## config.mk

```make
export PLATFORM = ihp-sg13g2
export DESIGN_NAME = mem_port_arbiter_flat
export DESIGN_NICKNAME = d
export VERILOG_FILES = /design/src/rtl/mem_port_arbiter_if.sv /design/src/rtl/mem_port_arbiter.sv /design/src/flat_wrapper.sv
export SDC_FILE = /design/constraint.sdc
export NUM_CORES = 1
export LEC_CHECK = 0
export BUFFER_PORTS_ARGS = -buffer_cell sg13g2_buf_2
export CAP_MARGIN = 20
export CORE_UTILIZATION = 40
export CTS_CLUSTER_SIZE = 8
export DETAILED_ROUTE_END_ITERATION = 16
export PLACE_DENSITY = 0.72
export SETUP_SLACK_MARGIN = 0.02
export SLEW_MARGIN = 20
export SYNTH_ARGS = -nofsm -noshare
export SYNTH_HDL_FRONTEND = slang
export SYNTH_SLANG_ARGS = --single-unit
```

## constraint.sdc

```tcl
create_clock -name clk -period 1.1 [get_ports clk]
set_input_delay 0.055 -clock clk [delete_from_list [all_inputs] [get_ports clk]]
set_output_delay 0.055 -clock clk [all_outputs]
set_load 0.005 [all_outputs]
```

## src/rtl/mem_port_arbiter_if.sv

```systemverilog
// Request/grant, response and memory-drive signals shared by the fetch and load/store ports.
// The slave modport is the arbiter's view; the master modport is the requester/memory side.
interface mem_port_arbiter_if #(
    parameter int WIDTH  = 8,
    parameter int ADDR_W = 6,
    parameter int SEG_W  = 5
);
    logic              if_req;
    logic [SEG_W-1:0]  if_addr;
    logic              if_gnt;
    logic              if_rvalid;
    logic [WIDTH-1:0]  if_rdata;

    logic              ds_req;
    logic              ds_we;
    logic [SEG_W-1:0]  ds_addr;
    logic [WIDTH-1:0]  ds_wd;
    logic              ds_gnt;
    logic              ds_rvalid;
    logic [WIDTH-1:0]  ds_rdata;

    logic [ADDR_W-1:0] mem_addr;
    logic              mem_we;
    logic [WIDTH-1:0]  mem_wd;
    logic [WIDTH-1:0]  mem_rdata;

    modport slave (
        input  if_req, if_addr, ds_req, ds_we, ds_addr, ds_wd, mem_rdata,
        output if_gnt, if_rvalid, if_rdata, ds_gnt, ds_rvalid, ds_rdata,
               mem_addr, mem_we, mem_wd
    );

    modport master (
        output if_req, if_addr, ds_req, ds_we, ds_addr, ds_wd, mem_rdata,
        input  if_gnt, if_rvalid, if_rdata, ds_gnt, ds_rvalid, ds_rdata,
               mem_addr, mem_we, mem_wd
    );
endinterface

```

## src/rtl/mem_port_arbiter.sv

```systemverilog
// Arbitrates fetch and load/store onto one single-ported segmented memory, data first with a starvation bound.
// Grants are same-cycle combinational; read data and rvalid arrive one cycle after the grant; losers hold req.
module mem_port_arbiter #(
    parameter int WIDTH      = 8,
    parameter int ADDR_W     = 6,
    parameter int SEG_W      = 5,
    parameter int DATA_BASE  = 32,
    parameter int MAX_STREAK = 3
) (
    input  logic               clk,
    input  logic               rst_n,
    mem_port_arbiter_if.slave  bus
);

    localparam int STREAK_W = $clog2(MAX_STREAK + 1);
    localparam logic [ADDR_W-1:0]   BASE_ADDR  = ADDR_W'(DATA_BASE);
    localparam logic [STREAK_W-1:0] STREAK_MAX = STREAK_W'(MAX_STREAK);

    typedef enum logic [1:0] {
        ST_IDLE = 2'd0,
        ST_IF   = 2'd1,
        ST_DS   = 2'd2
    } state_t;

    state_t              state;
    state_t              state_nxt;
    logic [STREAK_W-1:0] streak;
    logic                force_if;
    logic                if_gnt;
    logic                ds_gnt;
    logic [SEG_W-1:0]    if_off;
    logic [SEG_W-1:0]    ds_off;
    logic [WIDTH-1:0]    if_rdata_q;
    logic [WIDTH-1:0]    ds_rdata_q;

    assign if_off = bus.if_addr;
    assign ds_off = bus.ds_addr;

    // Grants are gated by rst_n so nothing reaches the memory while reset is held.
    always_comb begin
        force_if  = bus.if_req && (streak == STREAK_MAX);
        ds_gnt    = rst_n && bus.ds_req && !force_if;
        if_gnt    = rst_n && bus.if_req && (!bus.ds_req || force_if);
        state_nxt = ST_IDLE;
        if (if_gnt) begin
            state_nxt = ST_IF;
        end else if (ds_gnt) begin
            state_nxt = ST_DS;
        end
    end

    always_comb begin
        bus.mem_addr = '0;
        bus.mem_we   = 1'b0;
        bus.mem_wd   = '0;
        if (ds_gnt) begin
            // Addition wraps modulo the memory size.
            bus.mem_addr = BASE_ADDR + ADDR_W'(ds_off);
            bus.mem_we   = bus.ds_we;
            bus.mem_wd   = bus.ds_wd;
        end else if (if_gnt) begin
            bus.mem_addr = ADDR_W'(if_off);
        end
    end

    always_ff @(posedge clk or negedge rst_n) begin
        if (!rst_n) begin
            state <= ST_IDLE;
        end else begin
            state <= state_nxt;
        end
    end

    always_ff @(posedge clk or negedge rst_n) begin
        if (!rst_n) begin
            streak <= '0;
        end else if (!bus.if_req || if_gnt) begin
            streak <= '0;
        end else if (ds_gnt && (streak != STREAK_MAX)) begin
            streak <= streak + 1'b1;
        end
    end

    // Stores acknowledge via ds_rvalid but leave the load data register untouched.
    always_ff @(posedge clk or negedge rst_n) begin
        if (!rst_n) begin
            if_rdata_q <= '0;
            ds_rdata_q <= '0;
        end else begin
            if (if_gnt) begin
                if_rdata_q <= bus.mem_rdata;
            end
            if (ds_gnt && !bus.ds_we) begin
                ds_rdata_q <= bus.mem_rdata;
            end
        end
    end

    assign bus.if_gnt    = if_gnt;
    assign bus.ds_gnt    = ds_gnt;
    assign bus.if_rvalid = (state == ST_IF);
    assign bus.ds_rvalid = (state == ST_DS);
    assign bus.if_rdata  = if_rdata_q;
    assign bus.ds_rdata  = ds_rdata_q;

endmodule

```

## src/flat_wrapper.sv

```systemverilog
// flat-port wrapper written by rule: the top's interface ports become plain ports
module mem_port_arbiter_flat 
#(
    parameter int WIDTH      = 8,
    parameter int ADDR_W     = 6,
    parameter int SEG_W      = 5,
    parameter int DATA_BASE  = 32,
    parameter int MAX_STREAK = 3
)
  (clk, rst_n, bus_if_req, bus_if_addr, bus_ds_req, bus_ds_we, bus_ds_addr, bus_ds_wd, bus_mem_rdata, bus_if_gnt, bus_if_rvalid, bus_if_rdata, bus_ds_gnt, bus_ds_rvalid, bus_ds_rdata, bus_mem_addr, bus_mem_we, bus_mem_wd);
  mem_port_arbiter_if #(.WIDTH(WIDTH), .ADDR_W(ADDR_W), .SEG_W(SEG_W)) bus_i ();
  input  logic clk;
  input  logic rst_n;
  input wire logic [$bits(bus_i.if_req)-1:0] bus_if_req;
  input wire logic [$bits(bus_i.if_addr)-1:0] bus_if_addr;
  input wire logic [$bits(bus_i.ds_req)-1:0] bus_ds_req;
  input wire logic [$bits(bus_i.ds_we)-1:0] bus_ds_we;
  input wire logic [$bits(bus_i.ds_addr)-1:0] bus_ds_addr;
  input wire logic [$bits(bus_i.ds_wd)-1:0] bus_ds_wd;
  input wire logic [$bits(bus_i.mem_rdata)-1:0] bus_mem_rdata;
  output wire logic [$bits(bus_i.if_gnt)-1:0] bus_if_gnt;
  output wire logic [$bits(bus_i.if_rvalid)-1:0] bus_if_rvalid;
  output wire logic [$bits(bus_i.if_rdata)-1:0] bus_if_rdata;
  output wire logic [$bits(bus_i.ds_gnt)-1:0] bus_ds_gnt;
  output wire logic [$bits(bus_i.ds_rvalid)-1:0] bus_ds_rvalid;
  output wire logic [$bits(bus_i.ds_rdata)-1:0] bus_ds_rdata;
  output wire logic [$bits(bus_i.mem_addr)-1:0] bus_mem_addr;
  output wire logic [$bits(bus_i.mem_we)-1:0] bus_mem_we;
  output wire logic [$bits(bus_i.mem_wd)-1:0] bus_mem_wd;
  assign bus_i.if_req = bus_if_req;
  assign bus_i.if_addr = bus_if_addr;
  assign bus_i.ds_req = bus_ds_req;
  assign bus_i.ds_we = bus_ds_we;
  assign bus_i.ds_addr = bus_ds_addr;
  assign bus_i.ds_wd = bus_ds_wd;
  assign bus_i.mem_rdata = bus_mem_rdata;
  assign bus_if_gnt = bus_i.if_gnt;
  assign bus_if_rvalid = bus_i.if_rvalid;
  assign bus_if_rdata = bus_i.if_rdata;
  assign bus_ds_gnt = bus_i.ds_gnt;
  assign bus_ds_rvalid = bus_i.ds_rvalid;
  assign bus_ds_rdata = bus_i.ds_rdata;
  assign bus_mem_addr = bus_i.mem_addr;
  assign bus_mem_we = bus_i.mem_we;
  assign bus_mem_wd = bus_i.mem_wd;
  mem_port_arbiter #(.WIDTH(WIDTH), .ADDR_W(ADDR_W), .SEG_W(SEG_W), .DATA_BASE(DATA_BASE), .MAX_STREAK(MAX_STREAK)) u_core (.clk(clk), .rst_n(rst_n), .bus(bus_i));
endmodule
```

==> results of run 1 <==
-- worst paths after layout --
kind,from,end,slack (ns),depth (start not counted)
max in group asynchronous,rst_n,u_core.bus.ds_rdata[3],0.45,4
hold reg to reg,u_core.bus.ds_rdata[4],u_core.bus.ds_rdata[4],0.32,1
min in group asynchronous,rst_n,u_core.streak[0],0.22,2
setup reg to reg,u_core.streak[1],u_core.bus.ds_rdata[3],0.12,3
hold / removal,bus_if_req,u_core.streak[0],0.04,2
setup / recovery,u_core.streak[1],bus_mem_wd[6],0.1,6
-- what timing repair did --
action | 4_1_cts | 5_1_grt
setup buffers | 0 | 1
endpoints found under the setup margin | 8 | 9
cloned | 0 | 0
gates resized for setup | 4 | 3
-- report_power, final --
group	total (uW)	internal, uW	switching (uW)
Combinational	273	171	101
Sequential	1150	1110	36.2
Clock	233	90.2	142
Total	1650	1380	280
-- cell type report --
type	count	area, um^2
Multi-Input combinational cell	52	640
Sequential cell	20	983
Inverter	6	34.5
Timing Repair Buffer	73	657
Fill cell	238	1830
Clock buffer	5	45.4
-- stage by stage --
step | total power, uW | util (%) | cells | setup slack (ns) | area [um^2]
floorplan | 1260 | - | 84 | 0.295 | 1730
global placement | 1430 | 54.6 | 150 | 0.109 | 2290
detailed placement | 1440 | 54.6 | 150 | 0.0764 | 2290
CTS | 1670 | 55.9 | 155 | 0.0237 | 2340
global route | 1730 | 56.3 | 156 | 0.0206 | 2360
finish | 1650 | 56.3 | 156 | 0.0963 | 2360
-- kinds of logic after synthesis --
group           share of synthesized area, %
mux                                     17.9
buf+inv                                 6.40
flops                                   56.7
compound gates                          4.20
simple gates                            14.8
-- synthesized netlist by cell type, drive strengths merged --
cell	instances
nand3b	1
and2	13
o21ai	5
nand3	6
dfrbpq	20
a21o	1
inv	6
nor2b	6
a221oi	1
nand2	2
mux2	17
buf	6
-- layer usage --
metal   part of all wire (%)  up-vias
Metal1                     -      438
Metal2                    60      359
Metal3                    40       10
Metal4                  0.48        0
Metal5                     0        -
-- registers in the layout, summed over array words and instances (netlist names) --
name / cells
u_core.bus.ds_rdata: 8
u_core.bus.if_rdata: 8
u_core.state: 2
u_core.streak: 2
-- placed cells by master (no fill, tap or decap) --
cell,count
buf_2,71
dfrbpq_1,18
mux2_1,16
and2_1,11
nand3_1,6
nor2b_1,6
buf_1,6
inv_1,5
o21ai_1,5
and2_2,2
nand2_1,2
dfrbpq_2,2
a21o_1,1
inv_2,1
mux2_2,1
nand3b_1,1
a221oi_1,1
buf_4,1
==> impl_metrics.toml, run 1 <==
[critical_path]
crit_buf_inv = 3
required_ns = 1.04
cpMostUsedCell = "buf_2"
worst_path_max_delay_cell = "dfrbpq_2"
crit_chain = "nand3_1 -> buf_2 -> and2_2 -> buf_4 -> and2_1 -> buf_2"
startpoint_type = "register"
critPathTopFamily = "simple AND/OR/NAND/NOR gates"
slowest_delay_ns = 0.21
crit_arrival_ns = 0.95
endpoint_kind = "primary output"
crit_type = "reg -> out"
crit_fanout = 8

[route]
drtAntennaViolNets = 0
num_vias = 807
firstDrtPassIters = 4
drc_errors = 0
wl_per_cell_um = 26.7
wl_um = 4170
wl_metal3_um = 1660
metal2Wirelength_um = 2490
drt_iter0_markers = 37
via_per_inst = 5.17
dr_wl_metal4_um = 20

[timing]
rsz0062_at_grt = "no"
drv_slew = 0
hold_viol = 0
min_period_ns = 1.00
timing.slew.headroom_pct = 82.7
post-route-period-util_pct = 91.2
timing.hold.ws_ns = 0.0390
drv_fanout = 0
max_freq_mhz = 996
finClkSkew_ns = 0.00337
setup-tns-final_ns = 0
setup_violations = 0
worst_pin_slew_ns = 0.434

[layout]
num-nets-final = 189
drive_above_1_share_pct = 50.0
area_growth_pct = 36.5
antennaDiodeCount = 0

[clocking]
clkSinkCount = 20
clock_latency_ns = 0.19
cts_tree = "built"
numCtsBuffers = 5
clkTransAtPathRegs_ns = 0.05
cts_root_buf = "buf_2"
htreeDepth = 2
cts_hold_buf = 0
clockBufferDepth = 2

[global_route]
grt_pass1_wl_um = 6290
track_usage_pct = 6.09
metal4_usage_pct = 0
busiest_layer = "Metal2"
overflow = 0
grt_antenna_before_repair = 0
grtUsagemetal3_pct = 8.18
metal2_usage_pct = 17.4
first_global_vias = 904
grt_max_degree = 9

[floorplan]
die_x_um = 101
tapCellCount = 0
die_y_um = 101
core_um2 = 4190
std_cell_rows = 17
pin_count = 66
initial_core_util_pct = 41.2
die_area_um2 = 10200

[synth]
yosys_warnings = 1
ys_seq_area_share_pct = 56.7
yosysTopAreaCellShare_pct = 56.7
synth_cells = 84
yosys-top-cells-area = "dfrbpq_1 57%, mux2_1 17%, and2_1 6.3%, nand3_1 3.1%, nor2b_1 3.1%"
synth_cell_types = 17
syn_nets = 115
synth-seq-cells = 20
yosys.area.top_type = "dfrbpq_1"
syn_avg_cell_area_um2 = 20.6
netlist_area_um2 = 1730

[run_status]
outcome = "finished clean"

[placement]
portBuffers = 65
dp_hpwl_um = 3520
finalWeightedCongestion = 0.552

[power_and_ir_drop]
max-vdd-ir-drop_mv = 4.45
p_leak_uw = 0.129
powerDensity_nw_per_um2 = 701

[run]
cap_violations = 0

[worst_hold_path]
hp-class = "in -> reg"
(Power assumes the default switching activity.)
==> run 2: changes to the inputs <==
Settings changed: ABC_AREA set to 1, PLACE_DENSITY 0.72 to 0.71.
==> run 2 against run 1 <==
Net effect: count of clock-buffer cells in the layout unchanged; worst setup slack gained 0.021 ns; hold slack better by 0.0036 ns; total power increased by 11%; register-to-register slack improved by 0.10 ns; combinational power rose by 35%; sequential share of layout area shrank 2.0 points; first-iteration DRC count increased by 24%; synthesized area up 4.5%; critical path type unchanged; critical endpoint is now bus_mem_addr[5]; highest routed layer unchanged; utilization increased by 1.4 points; non-clock buffer count increased by 3.
==> impl_metrics.toml, run 2 <==
[timing]
finClkSkew_ns = 0.00679
worst_pin_slew_ns = 0.400
setup_violations = 0
timing.slew.headroom_pct = 84.1
max_freq_mhz = 1020
setup_slack_ns = 0.118
hold_viol = 0
drv_fanout = 0
post-route-period-util_pct = 89.3
drv_slew = 0
min_period_ns = 0.982
setup-tns-final_ns = 0
rsz0062_at_grt = "no"
timing.hold.ws_ns = 0.0426

[clocking]
htreeDepth = 2
numCtsBuffers = 5
clkTransAtPathRegs_ns = 0.06
clock_latency_ns = 0.18
cts_tree = "built"
clkSinkCount = 20
clockBufferDepth = 2
cts_root_buf = "buf_2"

[route]
wl_per_cell_um = 24.5
drtAntennaViolNets = 0
drc_errors = 0
drt_iter0_markers = 46
via_per_inst = 5.08
wl_um = 4360
firstDrtPassIters = 4
num_vias = 904

[placement]
pre_cts_slack_ns = 0.193
finalWeightedCongestion = 0.616
dp_hpwl_um = 3680
dpl.cell_count = 171
portBuffers = 65

[critical_path]
cpMostUsedCell = "nand2_2"
endpoint_kind = "primary output"
crit_type = "reg -> out"
worst_path_max_delay_cell = "dfrbpq_1"
rr_worst_depth = 4
reg2reg_slack_ns = 0.22
crit_arrival_ns = 0.93
crit_fanout = 8
crit_chain = "nand2_2 -> nand2_2 -> nand2_2 -> nand2_2 -> buf_8 -> inv_1 -> buf_2"
required_ns = 1.04
startpoint_type = "register"
r2r_start = "u_core.streak[1]"
rr_endpoint = "u_core.bus.ds_rdata[2]"
slowest_delay_ns = 0.21

[global_route]
grt_pass1_wl_um = 6570
first_global_vias = 974
grt_max_degree = 9
track_usage_pct = 5.87
grt_antenna_before_repair = 0
overflow = 0

[synth]
yosys-top-cells-area = "dfrbpq_1 54%, nand2_1 9.6%, mux2_1 8.0%, nor2b_2 5.6%, nand4_1 5.4%"
synth_most_common_cell = "nand2_1"
synth-seq-cells = 20
ys.flop_type = "dfrbpq_1"
synth_cell_types = 19
ys_seq_area_share_pct = 54.2
synth_common_cells = "24 x nand2_1, 20 x dfrbpq_1, 9 x nand4_1"
syn_avg_cell_area_um2 = 17.7
yosys.area.top_type = "dfrbpq_1"
synth_cells = 102
yosys_warnings = 1
netlist_area_um2 = 1810
syn_nets = 133
yosysTopAreaCellShare_pct = 54.2

[layout]
num-nets-final = 211
area_growth_pct = 36.8
drive_above_1_share_pct = 50.6
layout_commonest_cell = "buf_2"
fin_util_pct = 57.7
stdcell_count = 178
most-common-layout-cells = "71 x buf_2, 23 x nand2_1, 19 x dfrbpq_1"
antennaDiodeCount = 0

[floorplan]
die_area_um2 = 10400
std_cell_rows = 17
tapCellCount = 0
die_x_um = 102
initial_core_util_pct = 42.1
pin_count = 66
die_y_um = 102
core_um2 = 4290

[power_and_ir_drop]
powerDensity_nw_per_um2 = 743
max-vdd-ir-drop_mv = 13.2
p_leak_uw = 0.130

[run]
cap_violations = 0

[worst_hold_path]
hold_start = "bus_if_req"
whs_endpoint = "u_core.streak[1]"
hp-class = "in -> reg"
min_path_cells = 3

[run_status]
outcome = "finished clean"
-- run 2: changes by cell type after synthesis, moves of 4 or more --
| cell | before | now |
|---|---|---|
| and2_1 | 12 | 0 |
| mux2_1 | 16 | 8 |
| nand4_1 | 0 | 9 |
| nand2_2 | 0 | 4 |
| nand3_1 | 6 | 1 |
| nor2b_1 | 6 | 2 |
| nand2_1 | 2 | 24 |
| nor2b_2 | 0 | 8 |
-- run 2: area by class of cell --
| type | count | area (um^2) |
|---|---|---|
| Multi-Input combinational cell | 67 | 695 |
| Sequential cell | 20 | 982 |
| Clock buffer | 5 | 45.4 |
| Fill cell | 236 | 1810 |
| Timing Repair Buffer | 76 | 688 |
| Inverter | 10 | 63.5 |
-- run 2: repair_timing --
action                                  4_1_cts  5_1_grt
hold buffers                                  0        0
endpoints found under the setup margin        2        7
resized for setup                             1        1
setup buffers                                 0        2
endpoints found under the hold margin         0        0
-- run 2: routing by layer --
| metal | GRT usage (%) | routed length, um | part of all wire, % |
|---|---|---|---|
| Metal2 | 13.9 | 2070 | 48 |
| Metal3 | 10.1 | 2260 | 52 |
| Metal4 | 0 | 19 | 0.44 |
| Metal5 | 0 | 0 | 0 |
-- run 2: where the power goes --
group	internal, uW	switching, uW	total [uW]
clock	90.4	139	229
combinational	212	158	369
sequential	1180	59.4	1240
total	1480	356	1840
-- run 2: kinds of logic after synthesis --
| family | after synthesis | share of synthesized area, % |
|---|---|---|
| and+or+nand+nor | 51 | 26.2 |
| DFF | 20 | 54.2 |
| buffers and inverters | 15 | 7.53 |
| AOI/OAI and AO/OA | 8 | 4.02 |
| muxes | 8 | 8.03 |
-- run 2: how the worst max path moves through the flow --
stage / from / to / depth (start not counted)
after floorplan: u_core.streak[0] / bus_mem_addr[5] / 7
after global placement: u_core.streak[0] / u_core.bus.if_rdata[2] / 5
after detailed placement: u_core.streak[0] / u_core.bus.if_rdata[0] / 5
after CTS: u_core.streak[0] / bus_mem_addr[5] / 7
after global routing: u_core.streak[1] / bus_mem_addr[2] / 7
final: u_core.streak[1] / bus_mem_addr[5] / 7
-- run 2: metrics by stage --
stage,area (um^2),total power (uW)
5_1_grt,2470,1920
3_5_place_dp,2410,1620
4_1_cts,2460,1850
6_report,2470,1840
3_3_place_gp,2410,1610
2_1_floorplan,1810,1400
-- run 2: worst max-delay path, delay by kind of cell, from the launching register on --
family                 cells  cell delay (ns)
AND/OR/NAND/NOR            4             0.27
flip-flops                 1             0.21
buffers and inverters      3             0.26
==> run 3: changes to the inputs <==
Clock period 1.1 ns to 1 ns, I/O delays scaled along.
==> run 3 against run 2 <==
Net effect: critical path depth unchanged; routed wire length rose by 6.2%; via count up 8.8%; hold slack worse by 0.014 ns; die area unchanged; first-iteration DRC count is 2.2% lower; largest power group unchanged; clock skew about the same; critical path type unchanged.
==> impl_metrics.toml, run 3 (same netlist as run 2, synthesis figures left out) <==
[clocking]
htreeDepth = 2
numCtsBuffers = 5
clkTransAtPathRegs_ns = 0.06
cts_root_buf = "buf_2"
clkSinkCount = 20
cts_tree = "built"
clock_latency_ns = 0.19
clockBufferDepth = 2
cts_hold_buf = 0

[floorplan]
tapCellCount = 0
die_area_um2 = 10400
die_x_um = 102
core_um2 = 4290
initial_core_util_pct = 42.1
die_y_um = 102
pin_count = 66
std_cell_rows = 17

[global_route]
first_global_vias = 1042
grt_antenna_before_repair = 0
overflow = 0
grt_max_degree = 9
grt_pass1_wl_um = 7140
track_usage_pct = 6.49

[run]
cap_violations = 0

[route]
drc_errors = 0
firstDrtPassIters = 4
wl_per_cell_um = 25.0
wl_um = 4630
drt_iter0_markers = 45
drtAntennaViolNets = 0
via_per_inst = 5.32
num_vias = 984

[timing]
setup-tns-final_ns = 0
hold_viol = 0
max_freq_mhz = 1050
worst_pin_slew_ns = 0.192
drv_fanout = 0
setup_slack_ns = 0.0503
drv_slew = 0
setup_violations = 0
rsz0062_at_grt = "yes"
timing.hold.ws_ns = 0.0282
timing.slew.headroom_pct = 92.3
finClkSkew_ns = 0.00717
min_period_ns = 0.950
post-route-period-util_pct = 95.0

[critical_path]
required_ns = 0.95
crit_fanout = 8
reg2reg_slack_ns = 0.14
crit_arrival_ns = 0.90
endpoint_kind = "primary output"
startpoint_type = "register"
crit_type = "reg -> out"

[layout]
antennaDiodeCount = 0
most-common-layout-cells = "71 x buf_2, 23 x nand2_1, 18 x dfrbpq_1"
area_growth_pct = 40.9
num-nets-final = 218
stdcell_count = 185
layout_commonest_cell = "buf_2"
nFillCells = 242
drive_above_1_share_pct = 50.8

[run_status]
outcome = "finished clean"

[placement]
finalWeightedCongestion = 0.631
dpl.cell_count = 171
dp_hpwl_um = 3810
portBuffers = 65
pre_cts_slack_ns = 0.104

[power_and_ir_drop]
total_power_uw = 2060
p_leak_uw = 0.126
max-vdd-ir-drop_mv = 7.73
powerDensity_nw_per_um2 = 810

[worst_hold_path]
hp-class = "in -> reg"
-- run 3: changes by cell type in the layout (fill, tap and decap cells not counted) --
cell | before | now
buf_1 | 9 | 14
buf_4 | 0 | 2
dfrbpq_1 | 19 | 18
dfrbpq_2 | 1 | 2
inv_1 | 7 | 6
inv_4 | 1 | 2
-- run 3: critical path, cell delays in order (launching register included) --
cell and delay [ns]:
dfrbpq_2 0.20, nand2_2 0.04, nand2_2 0.06, nand2_2 0.04, nand2_2 0.12, buf_8 0.13
nor2b_2 0.05, buf_2 0.08
-- run 3: layer usage --
| layer | routed length, um | vias up | part of all wire [%] | global-route usage [%] |
|---|---|---|---|---|
| Metal5 | 0 | - | 0 | 0 |
| Metal4 | 68 | 0 | 1.5 | 0 |
| Metal3 | 2300 | 23 | 50 | 10.7 |
| Metal2 | 2260 | 443 | 49 | 16.0 |
| Metal1 | - | 518 | - | - |
-- run 3: layout make-up --
cell class | instances | area (um^2) | share of cell area [%]
multi-input combinational | 67 | 695 | 27.3
sequential | 20 | 983 | 38.6
inverter | 10 | 68.9 | 2.71
clock buffer | 5 | 45.4 | 1.78
timing repair buffer | 83 | 753 | 29.6
-- run 3: what timing repair did --
| action | CTS | global route |
|---|---|---|
| setup buffers | 4 | 5 |
| pin swaps | 0 | 2 |
| endpoints found under the setup margin | 15 | 24 |
| resized for setup | 4 | 2 |
-- run 3: per-stage QoR --
step | area, um^2 | utilization, %
final | 2550 | 59.4
after detailed placement | 2400 | 56.1
after CTS | 2500 | 58.2
after global routing | 2550 | 59.4
after global placement | 2400 | 56.1
after floorplan | 1810 | -
-- run 3: power by group --
| group | switching, uW | total, uW | internal (uW) |
|---|---|---|---|
| Sequential | 57.2 | 1360 | 1300 |
| Combinational | 193 | 446 | 253 |
| Clock | 162 | 261 | 99.4 |
| Total | 412 | 2060 | 1650 |
-- run 3: final timing paths --
| kind | startpoint | endpoint | depth (start not counted) |
|---|---|---|---|
| max | u_core.streak[0] | bus_mem_wd[0] | 7 |
| min | bus_if_req | u_core.streak[1] | 3 |
| max reg2reg | u_core.streak[0] | u_core.bus.ds_rdata[3] | 7 |
| min reg2reg | u_core.bus.ds_rdata[6] | u_core.bus.ds_rdata[6] | 2 |
| max in group asynchronous | rst_n | u_core.bus.if_rdata[5] | 4 |
| min in group asynchronous | rst_n | u_core.streak[1] | 1 |
